--- config.mk ---
export PLATFORM = ihp-sg13g2
export DESIGN_NAME = dma_line_responder
export DESIGN_NICKNAME = d
export VERILOG_FILES = /design/src/rtl/dma_line_responder.sv
export SDC_FILE = /design/constraint.sdc
export NUM_CORES = 1
export LEC_CHECK = 0
export ABC_AREA = 1
export BUFFER_PORTS_ARGS = -buffer_cell sg13g2_buf_2
export CAP_MARGIN = 40
export CORE_UTILIZATION = 50
export CTS_BUF_LIST = sg13g2_buf_8
export CTS_CLUSTER_DIAMETER = 150
export CTS_CLUSTER_SIZE = 6
export DETAILED_ROUTE_END_ITERATION = 12
export GPL_TIMING_DRIVEN = 0
export PLACE_DENSITY = 0.79
export SYNTH_ARGS = -nofsm -noshare
export SYNTH_HDL_FRONTEND = slang
export SYNTH_SLANG_ARGS = --single-unit
--- constraint.sdc ---
create_clock -name clk -period 1.26 [get_ports clk]
set_clock_uncertainty 0.05 [all_clocks]
set_input_delay 0.063 -clock clk [delete_from_list [all_inputs] [get_ports clk]]
set_output_delay 0.063 -clock clk [all_outputs]
set_load 0.02 [all_outputs]
--- src/rtl/dma_line_responder.sv ---
// Purpose: fetches one 32-byte line as eight 32-bit word reads and returns it as a 256-bit line.
// Latency: 10 cycles accept-to-response at best (grant every cycle, 1-cycle read latency); one line per 11 cycles peak.
// Backpressure: dma_req_ready only in IDLE, mem_re held until mem_gnt; the response is a one-cycle strobe with no ready.
//
// Ports:
//   clk, reset                   single clock, synchronous active-high reset
//   dma_addr/dma_re/dma_req_ready line read request (addr[4:0] ignored)
//   dma_resp_valid/dma_rdata     one-cycle response strobe with the assembled line (word i at [32*i+31:32*i])
//   mem_addr/mem_re/mem_gnt      word read request towards the shared memory arbiter
//   mem_rvalid/mem_rdata         in-order word read data, at least one cycle after grant
//   busy                         high whenever a line is in flight
//   err                          sticky flag: read data arrived with no read outstanding
module dma_line_responder (
  input  logic         clk,
  input  logic         reset,
  input  logic [31:0]  dma_addr,
  input  logic         dma_re,
  output logic         dma_req_ready,
  output logic         dma_resp_valid,
  output logic [255:0] dma_rdata,
  output logic [31:0]  mem_addr,
  output logic         mem_re,
  input  logic         mem_gnt,
  input  logic         mem_rvalid,
  input  logic [31:0]  mem_rdata,
  output logic         busy,
  output logic         err
);

  typedef enum logic [1:0] {
    ST_IDLE  = 2'd0,
    ST_FETCH = 2'd1,
    ST_RESP  = 2'd2
  } state_t;

  state_t         state_q, state_d;
  logic [31:0]    base_q, base_d;
  logic [3:0]     issue_cnt_q, issue_cnt_d;
  logic [3:0]     ret_cnt_q, ret_cnt_d;
  logic [255:0]   line_q, line_d;
  logic           err_q, err_d;
  logic           rd_ok;

  always_comb begin
    state_d        = state_q;
    base_d         = base_q;
    issue_cnt_d    = issue_cnt_q;
    ret_cnt_d      = ret_cnt_q;
    line_d         = line_q;
    err_d          = err_q;
    dma_req_ready  = 1'b0;
    dma_resp_valid = 1'b0;
    mem_re         = 1'b0;
    mem_addr       = 32'd0;
    // A returning word is only legal while some issued read has not yet come back.
    rd_ok          = (state_q == ST_FETCH) && (ret_cnt_q != issue_cnt_q);

    case (state_q)
      ST_IDLE: begin
        dma_req_ready = 1'b1;
        if (dma_re) begin
          base_d      = dma_addr & 32'hFFFF_FFE0;
          issue_cnt_d = 4'd0;
          ret_cnt_d   = 4'd0;
          state_d     = ST_FETCH;
        end
      end
      ST_FETCH: begin
        mem_re   = (issue_cnt_q < 4'd8);
        // Line is 32-byte aligned, so the word offset never carries past bit 4.
        mem_addr = base_q + {27'd0, issue_cnt_q[2:0], 2'b00};
        if (mem_re && mem_gnt) begin
          issue_cnt_d = issue_cnt_q + 4'd1;
        end
        if (mem_rvalid && rd_ok) begin
          line_d[{ret_cnt_q[2:0], 5'b00000} +: 32] = mem_rdata;
          ret_cnt_d = ret_cnt_q + 4'd1;
          if (ret_cnt_q == 4'd7) begin
            state_d = ST_RESP;
          end
        end
      end
      ST_RESP: begin
        dma_resp_valid = 1'b1;
        state_d        = ST_IDLE;
      end
      default: begin
        state_d = ST_IDLE;
      end
    endcase

    if (mem_rvalid && !rd_ok) begin
      err_d = 1'b1;
    end
  end

  always_ff @(posedge clk) begin
    if (reset) begin
      state_q     <= ST_IDLE;
      base_q      <= 32'd0;
      issue_cnt_q <= 4'd0;
      ret_cnt_q   <= 4'd0;
      line_q      <= 256'd0;
      err_q       <= 1'b0;
    end else begin
      state_q     <= state_d;
      base_q      <= base_d;
      issue_cnt_q <= issue_cnt_d;
      ret_cnt_q   <= ret_cnt_d;
      line_q      <= line_d;
      err_q       <= err_d;
    end
  end

  assign dma_rdata = line_q;
  assign busy      = (state_q != ST_IDLE);
  assign err       = err_q;

endmodule

Yosys cells after proc, flatten, opt, wreduce, memory -nomap -nowiden
Index checks and enable logic that the tools add are counted.
W data, S select, Z words.
Cells by class
  add/sub/neg operators: 4
  div/mod/pow operators: 0
  eq/ne operators: 8
  $mul: 0
  bitwise logic cells: 0
  magnitude comparators: 1
  mux-type cells: 14
  reduce and logical (&&, ||, !) cells: 13
  shift operators: 2
Operator list (count)
  $bwmux W256: 1
  $shift A32 B10 Y256 const A: 1
  $shiftx A32 B10 Y256: 1
  $add A32 B5 Y32: 1
  $mux W32: 1
  $pmux W4 S2: 2
  $mux W4: 3
  $neg A8 Y10: 1
  $reduce_and A3 Y1: 3
  $add A4 B1 Y4 const B: 2
  $mux W2: 3
  $ne A2 B1 Y1 const B: 3
  $eq A4 B3 Y1 const B: 1
  $logic_and A1 B1 Y1: 4
  $lt A4 B4 Y1 const B: 1
  $ne A4 B4 Y1: 1
  $pmux W2 S2: 1
  $reduce_and A2 Y1: 2
  $reduce_bool A2 Y1: 2
  $mux W1: 3
  $eq A2 B1 Y1 const B: 1
  $eq A2 B2 Y1 const B: 1
  $logic_not A2 Y1: 1
  $ne A2 B2 Y1 const B: 1
  $logic_not A1 Y1: 1
Word-level totals
  logic and storage cells: 48
  memories: 0
  bits of input ports: 69
  bits in registers: 294
  bits in read-only memories: 0
  bits in latches: 0
  bits in writable memories: 0

Logic depth before layout (Yosys ltp)
Gate-level depths: netlist of run 1.
  depth in word-level cells: 5
  gate-level depth with buffers: 12
  gate-level depth less buffers: 9

Least setup slack after synthesis of run 1
No wires, ideal clock.
  kind: register to register
  start point: register ret_cnt_q[0]
  end point: register line_q[171] (netlist: dma_rdata[171])
  period minus slack after synthesis: 1169 ps
  path buffers: 4
  arrival: 998 ps
  cell stages (with the launch flop): 12
  data required time: 1089 ps
  slack: 91 ps
  setup time: 121 ps
  cells stage by stage: dfrbpq_1 buf_8 xnor2_1 nand2_1 nor2_2 nor3_2 buf_8 nand3_1 buf_4 buf_8 nand2b_1 nor2b_1
Between the ends
  cells in the longest elaborated chain, start to end: 4
  elaborated cells between the ends (all ways): 8
  those cells by class: add/sub (1); eq/ne (1); shift (2); mux (1); reduce/logical (3)
RTL lines
  from (decl): line 39  | logic [3:0] ret_cnt_q, ret_cnt_d;
  from (signal assigned): line 109  | ret_cnt_q <= ret_cnt_d;
  branches (longest 4 deep; another with $neg A8 Y10)
  to (signal assigned): line 110  | line_q <= line_d;
  to (decl): line 40  | logic [255:0] line_q, line_d;
Parallel ways; which one is timed is not known.
A chain may end at the register's enable or synchronous reset.

Worst setup path after layout of run 1
  start point: register ret_cnt_q[2]
  end point: register line_q[179] (netlist: dma_rdata[179])
Same word-level chain as after synthesis.

==> metrics.txt, run 1 <==
Metal3 wire length 35500 um; H-tree depth 3; CTS sink count 294; Synth cell types 25; Core Rows 59; Die Area 68800 um^2; WL Metal4 8130 um; area growth from synthesis to layout 56.6%; Pleak 1100 nW; DR pass1 iterations 5; Pins Over Slew Limit 0; TNS Setup -38.86 ns; DRC viols 0; commonest non-fill, non-tap cell in the layout buf_2; syn avg cell area approximately 17 um^2; clock buffer depth 3; max-fanout violation count 0; CP Launch Type register; first-pass GRT wire length 116000 um; Power Dens Cells approximately 530 nW/um^2; Cells after Synth ~1600; wire per inst 36.5 um; status finished with violations; WS Path Type register to register; Fillers 1665; Synth warnings 1; Seq/Total Area, Yosys between 50% and 60%; fin crit share 121%; CTS tree done; Post-Place Setup Slack -0.826 ns; vias in the first global route 14200; routed vias/inst 6.09; Yosys reg bits 294; CP Capture Type register; Final Util about four fifths; Max rail drop VDD approximately 0.012 V; CTS Buf Count 58; Die H 262 um; placer congestion estimate 0.591; tap cells 0; largest net degree at the start of global routing 9; proportion of layout cells with a drive suffix above 1 between 40% and 50%; most frequent cells in the layout buf_2 (332), tiehi (294), nor2_2 (292); mapped cell area about 26000 um^2; CP arrival 1.66 ns; RSZ-0062 raised after global routing yes; Detail Placement HPWL 55500 um; Worst-Skew Late Latency about 0.30 ns; violated checks negative setup slack; antenna violations before repair 0; clock-pin slew on the worst setup and hold paths 0.03 ns; CP Data Required Time ~1.4 ns; Root Buffer buf_8; worst hold path class primary input to register; core footprint approximately 51000 um^2; Max FO, Critical Path 8; DIE WIDTH roughly 260 um; Post-Route WL 89000 um; via count 14800; Metal2 WL 45100 um; setup ws final -0.263 ns; worst slew pin tran 0.369 ns; global route overflow 0; GRT Total Usage 15.0%; Max Fclk 656 MHz; Rel. slew slack 85.3%; starting DRC count in detailed routing ~1500; fin crit period 1.52 ns; remaining antenna violation count after routing 0; Max-cap violations 0; Nets 2501; # setup viols final 300; Hold WS 0.0565 ns; ant diodes 0; final hold violation count 0; I/O Buffers roughly 320; Initial Util between 50% and 60%; num ports ~360
[report_power, final]
part           switching (W)  internal, W
combinational        0.00118     0.000729
sequential         0.0000678       0.0128
clock                0.00277      0.00378
[final cells by class]
| cell class | instances | area, um^2 | area share, % |
|---|---|---|---|
| plain buffers | 159 | 2930 | 7.24 |
| clock buffers | 65 | 1530 | 3.79 |
| inverters | 78 | 575 | 1.42 |
| multi-input cells | 1018 | 11500 | 28.3 |
| flip-flops and latches | 294 | 14400 | 35.6 |
| tie cells | 296 | 2150 | 5.31 |
| repair buffers | 527 | 7390 | 18.3 |
[Yosys cell counts, drive strengths merged]
cell | n | area share [%]
nor2 | 367 | 10
nand2b | 100 | 5.4
nor2b | 98 | 3.4
xnor2 | 4 | 0.22
nor3 | 168 | 5.9
nand3 | 5 | 0.18
and3 | 1 | 0.049
dfrbpq | 294 | 56
buf | 162 | 7.3
o21ai | 33 | 1.2
nand2 | 112 | 3.2
tielo | 1 | 0.028
a21oi | 34 | 1.2
nand4 | 96 | 4.0
tiehi | 1 | 0.028
inv | 78 | 1.8
[routing by layer]
| metal | vias to the layer above | GRT usage, % | part of all wire, % |
|---|---|---|---|
| Metal1 | 6696 | - | - |
| Metal2 | 7090 | 37.1 | 51 |
| Metal3 | 1015 | 22.5 | 40 |
| Metal4 | 37 | 1.55 | 9.1 |
| Metal5 | - | 0.276 | 0.35 |
[worst paths after layout]
kind / startpoint / end / slack [ns] / depth (start not counted)
worst min register to register: base_q[7]$_SDFFE_PP0P_ / base_q[7]$_SDFFE_PP0P_ / 0.25 / 2
worst max-delay path: ret_cnt_q[2]$_SDFFE_PP0P_ / dma_rdata[179]$_SDFFE_PP0P_ / -0.26 / 9
worst max register to register: ret_cnt_q[2]$_SDFFE_PP0P_ / dma_rdata[179]$_SDFFE_PP0P_ / -0.26 / 9
worst min-delay path: mem_rdata[12] / dma_rdata[12]$_SDFFE_PP0P_ / 0.06 / 3
[sequential cells by signal, indices dropped and copies added, names as in the netlist]
name and flops:
base_q 27, state_q 2, err 1, issue_cnt_q 4, ret_cnt_q 4, dma_rdata 256
[metrics by stage]
stage | power, W | instance area, um^2 | cells
after floorplan | 0.0138 | 28000 | 1848
after global routing | 0.0217 | 40500 | 2437
final | 0.0214 | 40500 | 2437
after CTS | 0.0209 | 38400 | 2412
after global placement | 0.0141 | 30900 | 2169
after detailed placement | 0.0143 | 31700 | 2282
[cells by family after synthesis]
group / after synthesis / synth area share [%]
other: 2 / 0.0562
flip-flops: 294 / 55.8
AND/OR/NAND/NOR: 947 / 32.6
buffers and inverters: 240 / 9.03
AO/OA/AOI/OAI: 67 / 2.35
XOR/XNOR: 4 / 0.225
[what timing repair did]
item | in CTS | in global routing
setup buffers | 37 | 28
pin swaps | 120 | 143
setup endpoints to repair | 312 | 318
hold buffers | 30 | 0
gates resized for setup | 608 | 270
hold endpoints to repair | 30 | 0
[critical path, stage by stage (launching register included)]
cell	delay, ns
dfrbpq_2	0.22
buf_2	0.11
buf_2	0.13
buf_2	0.12
buf_2	0.14
buf_1	0.15
buf_2	0.17
nand4_1	0.18
nand2_1	0.09
nor2b_1	0.05
No activity file was read; power rests on OpenSTA's default activity.
==> inputs of run 2 (changes only) <==
- ABC_AREA: 1 -> 0
- PLACE_DENSITY: 0.79 -> 0.8
==> run 2 against run 1 <==
The run still ends with negative setup slack unresolved. Register-to-register slack gained 0.14 ns. Sequential power barely moved. Critical path depth fell by 1. Worst hold slack worse by 0.023 ns. Area after synthesis down 5.1%. Power down 5.8%. Flip-flop and latch count stayed put. Clock power fell by 2%. Critical path type unchanged. Largest cell class unchanged. Largest power group unchanged.
==> metrics.txt, run 2 <==
Die H around 260 um; I/O Buffers 353; fin crit share 110%; flop2flop setup slack -0.12 ns; num ports 362; Final Util 74.1%; Detail Placement HPWL 47600 um; top_reg_cell synth dfrbpq_1; Pleak 1120 nW; Max-cap violations 0; mapped cell area about 25000 um^2; Metal3 global-route usage roughly 20%; CP Launch Type register; ant diodes 0; CP Data Required Time 1.39 ns; violated checks negative setup slack; Synth area leaders dfrbpq_1 (59%), mux2_1 (19%), nor2b_1 (11%); wire per inst 32.6 um; Hold WS 0.0335 ns; clock buffer depth 3; largest net degree at the start of global routing 9; Pins Over Slew Limit 0; via count ~11000; routed vias/inst approximately 5.4; WS Path Type register to register; antenna violations before repair 1; Max Fclk 725 MHz; worst hold path class primary input to register; dominant cell type by area after synthesis dfrbpq_1; Synth cell types 29; GR peak layer Metal2; clock-pin slew on the worst setup and hold paths around 0.030 ns; CP arrival roughly 1.5 ns; Post-Route WL 66400 um; Seq/Total Area, Yosys 58.8%; # setup viols final 266; DRC viols 0; starting DRC count in detailed routing 687; setup ws final -0.120 ns; Critical Path Source state_q[0]$_SDFFE_PP0P_; Rel. slew slack roughly nine tenths; Slowest cell on crit path nand4_1; Worst-Skew Late Latency 0.30 ns; tap cells 0; placer congestion estimate 0.577; syn avg cell area ~21 um^2; Max rail drop VDD 0.00823 V; DR pass1 iterations 5; max reg flops 256; CP max stage delay ~0.2 ns; fin crit period between 1 and 1.5 ns; core footprint 48400 um^2; Max FO, Critical Path 8; Initial Util 50.6%; most common library cells after synthesis dfrbpq_1 (294), nor2b_1 (292), mux2_1 (256); Reg2Reg Capture Point dma_rdata[19]$_SDFFE_PP0P_; commonest non-fill, non-tap cell in the layout buf_2; status finished with violations; Metal4 Use GR 0.653%; area share of the leading cell type in the synthesized netlist 58.8%; H-tree depth 3; most frequent cell after synthesis dfrbpq_1; vias in the first global route roughly 11000; reg2reg start state_q[0]$_SDFFE_PP0P_; worst r2r path cells 8; Cells after Synth roughly 1200; remaining antenna violation count after routing 0; Power Dens Cells 561 nW/um^2; GRT Total Usage 12.7%; CP Capture Type register; Core Rows 58; proportion of layout cells with a drive suffix above 1 27.6%; max-fanout violation count 0; global route overflow 0; final hold violation count 0; DIE WIDTH 256 um; Yosys reg bits 294; Synth warnings 1; crit-path cells nor2b_2 > and2_1 > buf_8 > nand4_1 > buf_8 > buf_16 > buf_16 > mux2_1; CTS Buf Count 58; RSZ-0062 raised after global routing yes; Metal2 usage 31.5%; CTS tree done; Root Buffer buf_8; Nets 2094; CTS sink count approximately 290; worst slew pin tran 0.298 ns; CP endpoint dma_rdata[19]$_SDFFE_PP0P_; first-pass GRT wire length between 90000 and 100000 um; area growth from synthesis to layout 46.4%; most frequent cells in the layout buf_2 (356), tiehi (294), nor2b_1 (291); Die Area 65700 um^2
==> run 2: repair_timing <==
item	in CTS	in global routing
setup buffers	58	31
pin swaps	11	15
endpoints found under the hold margin	34	0
setup endpoints to repair	310	312
resized for setup	215	78
hold buffers	30	0
==> run 2: cell families after synthesis <==
family                    synth area share, %
and+or+nand+nor                          15.2
DFF                                      58.8
AOI/OAI and AO/OA                        1.85
xor gates and xnor gates                0.237
other                                  0.0592
buffers and inverters                    4.94
muxes                                    19.0
==> run 2: layout make-up <==
type	count	area (um^2)
clock inverters	5	27.2
tie cells	296	2150
multi-input cells	728	8920
inverters	7	39.9
flip-flops and latches	294	14400
clock buffers	65	1530
repair buffers	529	7010
plain buffers	111	1780
fillers	1896	12500
==> run 2: power by group <==
part / switching, W / total, W / internal [W]
logic: 0.000591 / 0.000983 / 0.000391
clock network: 0.00262 / 0.00641 / 0.00379
registers: 0.0000255 / 0.0127 / 0.0127
total: 0.00324 / 0.0201 / 0.0169
==> run 2: worst min-delay path by stage <==
stage	start	end	depth (start not counted)
6_report	mem_rvalid	ret_cnt_q[2]$_SDFFE_PP0P_	4
4_1_cts	mem_rvalid	ret_cnt_q[2]$_SDFFE_PP0P_	4
2_1_floorplan	dma_addr[10]	base_q[10]$_SDFFE_PP0P_	2
3_3_place_gp	dma_addr[20]	base_q[20]$_SDFFE_PP0P_	3
5_1_grt	mem_rvalid	ret_cnt_q[2]$_SDFFE_PP0P_	4
3_5_place_dp	dma_addr[11]	base_q[11]$_SDFFE_PP0P_	3
==> run 2: stage by stage <==
stage	TNS [ns]	power, W	worst slack (ns)	cell area (um^2)	std cells
2_1_floorplan	-1.69	0.0133	-0.0563	26600	1445
3_3_place_gp	-45.64	0.0135	-0.342	29800	1798
3_5_place_dp	-167.09	0.0136	-0.848	30400	1869
4_1_cts	-28.90	0.0200	-0.157	35000	2015
5_1_grt	-36.95	0.0206	-0.206	35900	2035
6_report	-19.92	0.0201	-0.120	35900	2035
==> run 2: per-layer routing <==
metal | vias up | wire length (um)
Metal2 | 5194 | 34900
Metal3 | 356 | 28500
Metal4 | 10 | 2920
Metal5 | - | 58
Metal1 | 5508 | -
==> run 2: worst max-delay path, delay by kind of cell (launching register included) <==
family | cells | cell delay, ns
and+or+nand+nor | 3 | 0.45
buffers and inverters | 4 | 0.42
DFF | 1 | 0.19
muxes | 1 | 0.14
==> inputs of run 3 (changes only) <==
- PLACE_DENSITY: 0.8 -> 0.77
- RECOVER_POWER: unset -> 25
- clock period: 1.26 -> 1.3 ns (I/O delays scaled with it)
==> run 3 against run 2 <==
The run still ends with negative setup slack unresolved. Combinational power down 2.6%. Register-to-register slack worse by 0.02 ns. Worst hold slack gained 0.14 ns. Non-clock buffer count shrank 4. Via count down 2.4%. Flip-flop and latch count is the same. Die area unchanged. Clock-buffer cell count unchanged. Global-route usage barely moved. Critical path depth increased by 1. Utilization decreased by 0.69 points. First-iteration DRC count rose by 0.58%.
==> metrics.txt, run 3 (same netlist as run 2, synthesis figures left out) <==
Root Buffer buf_8; routed vias/inst 5.32; CP max stage delay 0.20 ns; Worst-Skew Late Latency 0.30 ns; starting DRC count in detailed routing 691; clock buffer depth 3; FF+latch area 14400 um^2; # setup viols final 245; first-pass GRT wire length 92600 um; Slowest cell on crit path dfrbpq_2; max-fanout violation count 0; setup ws final -0.139 ns; DR pass1 iterations 5; CTS sink count 294; worst slew pin tran 0.322 ns; Post-Route WL 66400 um; CP Data Required Time 1.43 ns; clock-pin slew on the worst setup and hold paths 0.03 ns; CP Launch Type register; Initial Util 50.6%; Nets 2090; vias in the first global route 11300; crit-path cells xnor2_1 > nand4_1 > buf_4 > buf_8 > nand4_1 > buf_4 > buf_1 > buf_8 > mux2_1; H-tree depth 3; violated checks negative setup slack; CP Capture Type register; Post-Layout Cell Count approximately 2000; most frequent cells in the layout tiehi (294), nor2b_1 (291), dfrbpq_1 (286); area growth from synthesis to layout 45.0%; Die Area 65700 um^2; WS Path Type register to register; RSZ-0062 raised after global routing yes; tap cells 0; TNS Setup -17.53 ns; CP arrival 1.57 ns; via count 10800; Detail Placement HPWL 48000 um; final standard cell area without fillers 35500 um^2; Pwr Total 0.0195 W; GRT Total Usage around an eighth; proportion of layout cells with a drive suffix above 1 24.1%; DRC viols 0; I/O Buffers 353; largest net degree at the start of global routing 9; fin crit share 111%; Die H 256 um; Pleak 1120 nW; Power Dens Cells ~550 nW/um^2; final hold violation count 0; status finished with violations; antenna violations before repair 0; Core Rows 58; Rel. slew slack 87.2%; placed insts 1869; max reg flops 256; Max Fclk 695 MHz; fin crit period 1.44 ns; DIE WIDTH ~260 um; area of the multi-input gates 8930 um^2; Pins Over Slew Limit 0; placed instance area 30400 um^2; Max-cap violations 0; ant diodes 0; global route overflow 0; core footprint 48400 um^2; remaining antenna violation count after routing 0; Max rail drop VDD 0.00608 V; CTS Buf Count 58; num ports 362; commonest non-fill, non-tap cell in the layout tiehi; WP buf/inv 5; Fillers 1987; placer congestion estimate 0.589; wire per inst 32.7 um; CTS tree done; top cell family by delay on the critical path buffers and inverters; Max FO, Critical Path 6; worst hold path class primary input to register
## run 3: changes by cell type in the layout (fill, tap and decap cells not counted)
cell      before  now
buf_2        356  277
buf_1        137  207
buf_8        113  129
buf_16        63   52
and2_1        28   22
and2_2         5   11
a21oi_1       38   39
a21oi_2        1    0
dfrbpq_1     285  286
dfrbpq_2       9    8
inv_1         11   12
inv_2          1    0
nand2_1       57   58
nand2_2        3    2
## run 3: layout make-up
class                   instances  area share [%]
repair buffers                523            19.0
clock buffers                  65            4.31
clock inverters                 5          0.0766
plain buffers                 113            4.80
tie cells                     296            6.04
inverters                       7           0.107
multi-input cells             728            25.1
flip-flops and latches        294            40.6
## run 3: worst paths after layout
path,depth (start not counted),from,end,slack [ns]
setup / recovery,9,ret_cnt_q[0]$_SDFFE_PP0P_,dma_rdata[32]$_SDFFE_PP0P_,-0.14
hold / removal,4,mem_rdata[0],dma_rdata[0]$_SDFFE_PP0P_,0.18
setup reg to reg,9,ret_cnt_q[0]$_SDFFE_PP0P_,dma_rdata[32]$_SDFFE_PP0P_,-0.14
hold reg to reg,2,base_q[13]$_SDFFE_PP0P_,base_q[13]$_SDFFE_PP0P_,0.25
## run 3: per-layer routing
metal | global-route usage, % | up-vias | routed length [um]
Metal2 | 31.8 | 5030 | 35400
Metal3 | 19.7 | 282 | 28700
Metal5 | 0 | - | 12
Metal1 | - | 5491 | -
Metal4 | 0.271 | 2 | 2290
## run 3: repair_timing
item	in CTS	in global routing
endpoints found under the setup margin	312	321
setup buffers	59	18
gates resized for setup	213	79
hold endpoints to repair	32	0
hold buffers	30	0
pin swaps	10	11
## run 3: worst register-to-register path: stages, from the launching register on
cell and delay, ns:
dfrbpq_2 0.20, xnor2_1 0.12, nand4_1 0.20, buf_4 0.13
buf_8 0.08, nand4_1 0.05, buf_4 0.14, buf_1 0.10
buf_8 0.08, mux2_1 0.16
## run 3: metrics by stage
| step | utilization [%] | worst slack, ns | hold slack, ns |
|---|---|---|---|
| CTS | 72.5 | -0.152 | 0.147 |
| detailed placement | 62.7 | -0.803 | 0.188 |
| global placement | 61.7 | -0.299 | 0.188 |
| finish | 73.4 | -0.139 | 0.177 |
| floorplan | - | -0.0163 | 0.121 |
| global route | 73.4 | -0.219 | 0.146 |
## run 3: power by group
part	switching (W)	internal, W
registers	0.0000269	0.0123
logic	0.000572	0.000385
clock network	0.00251	0.00367
total	0.00311	0.0164
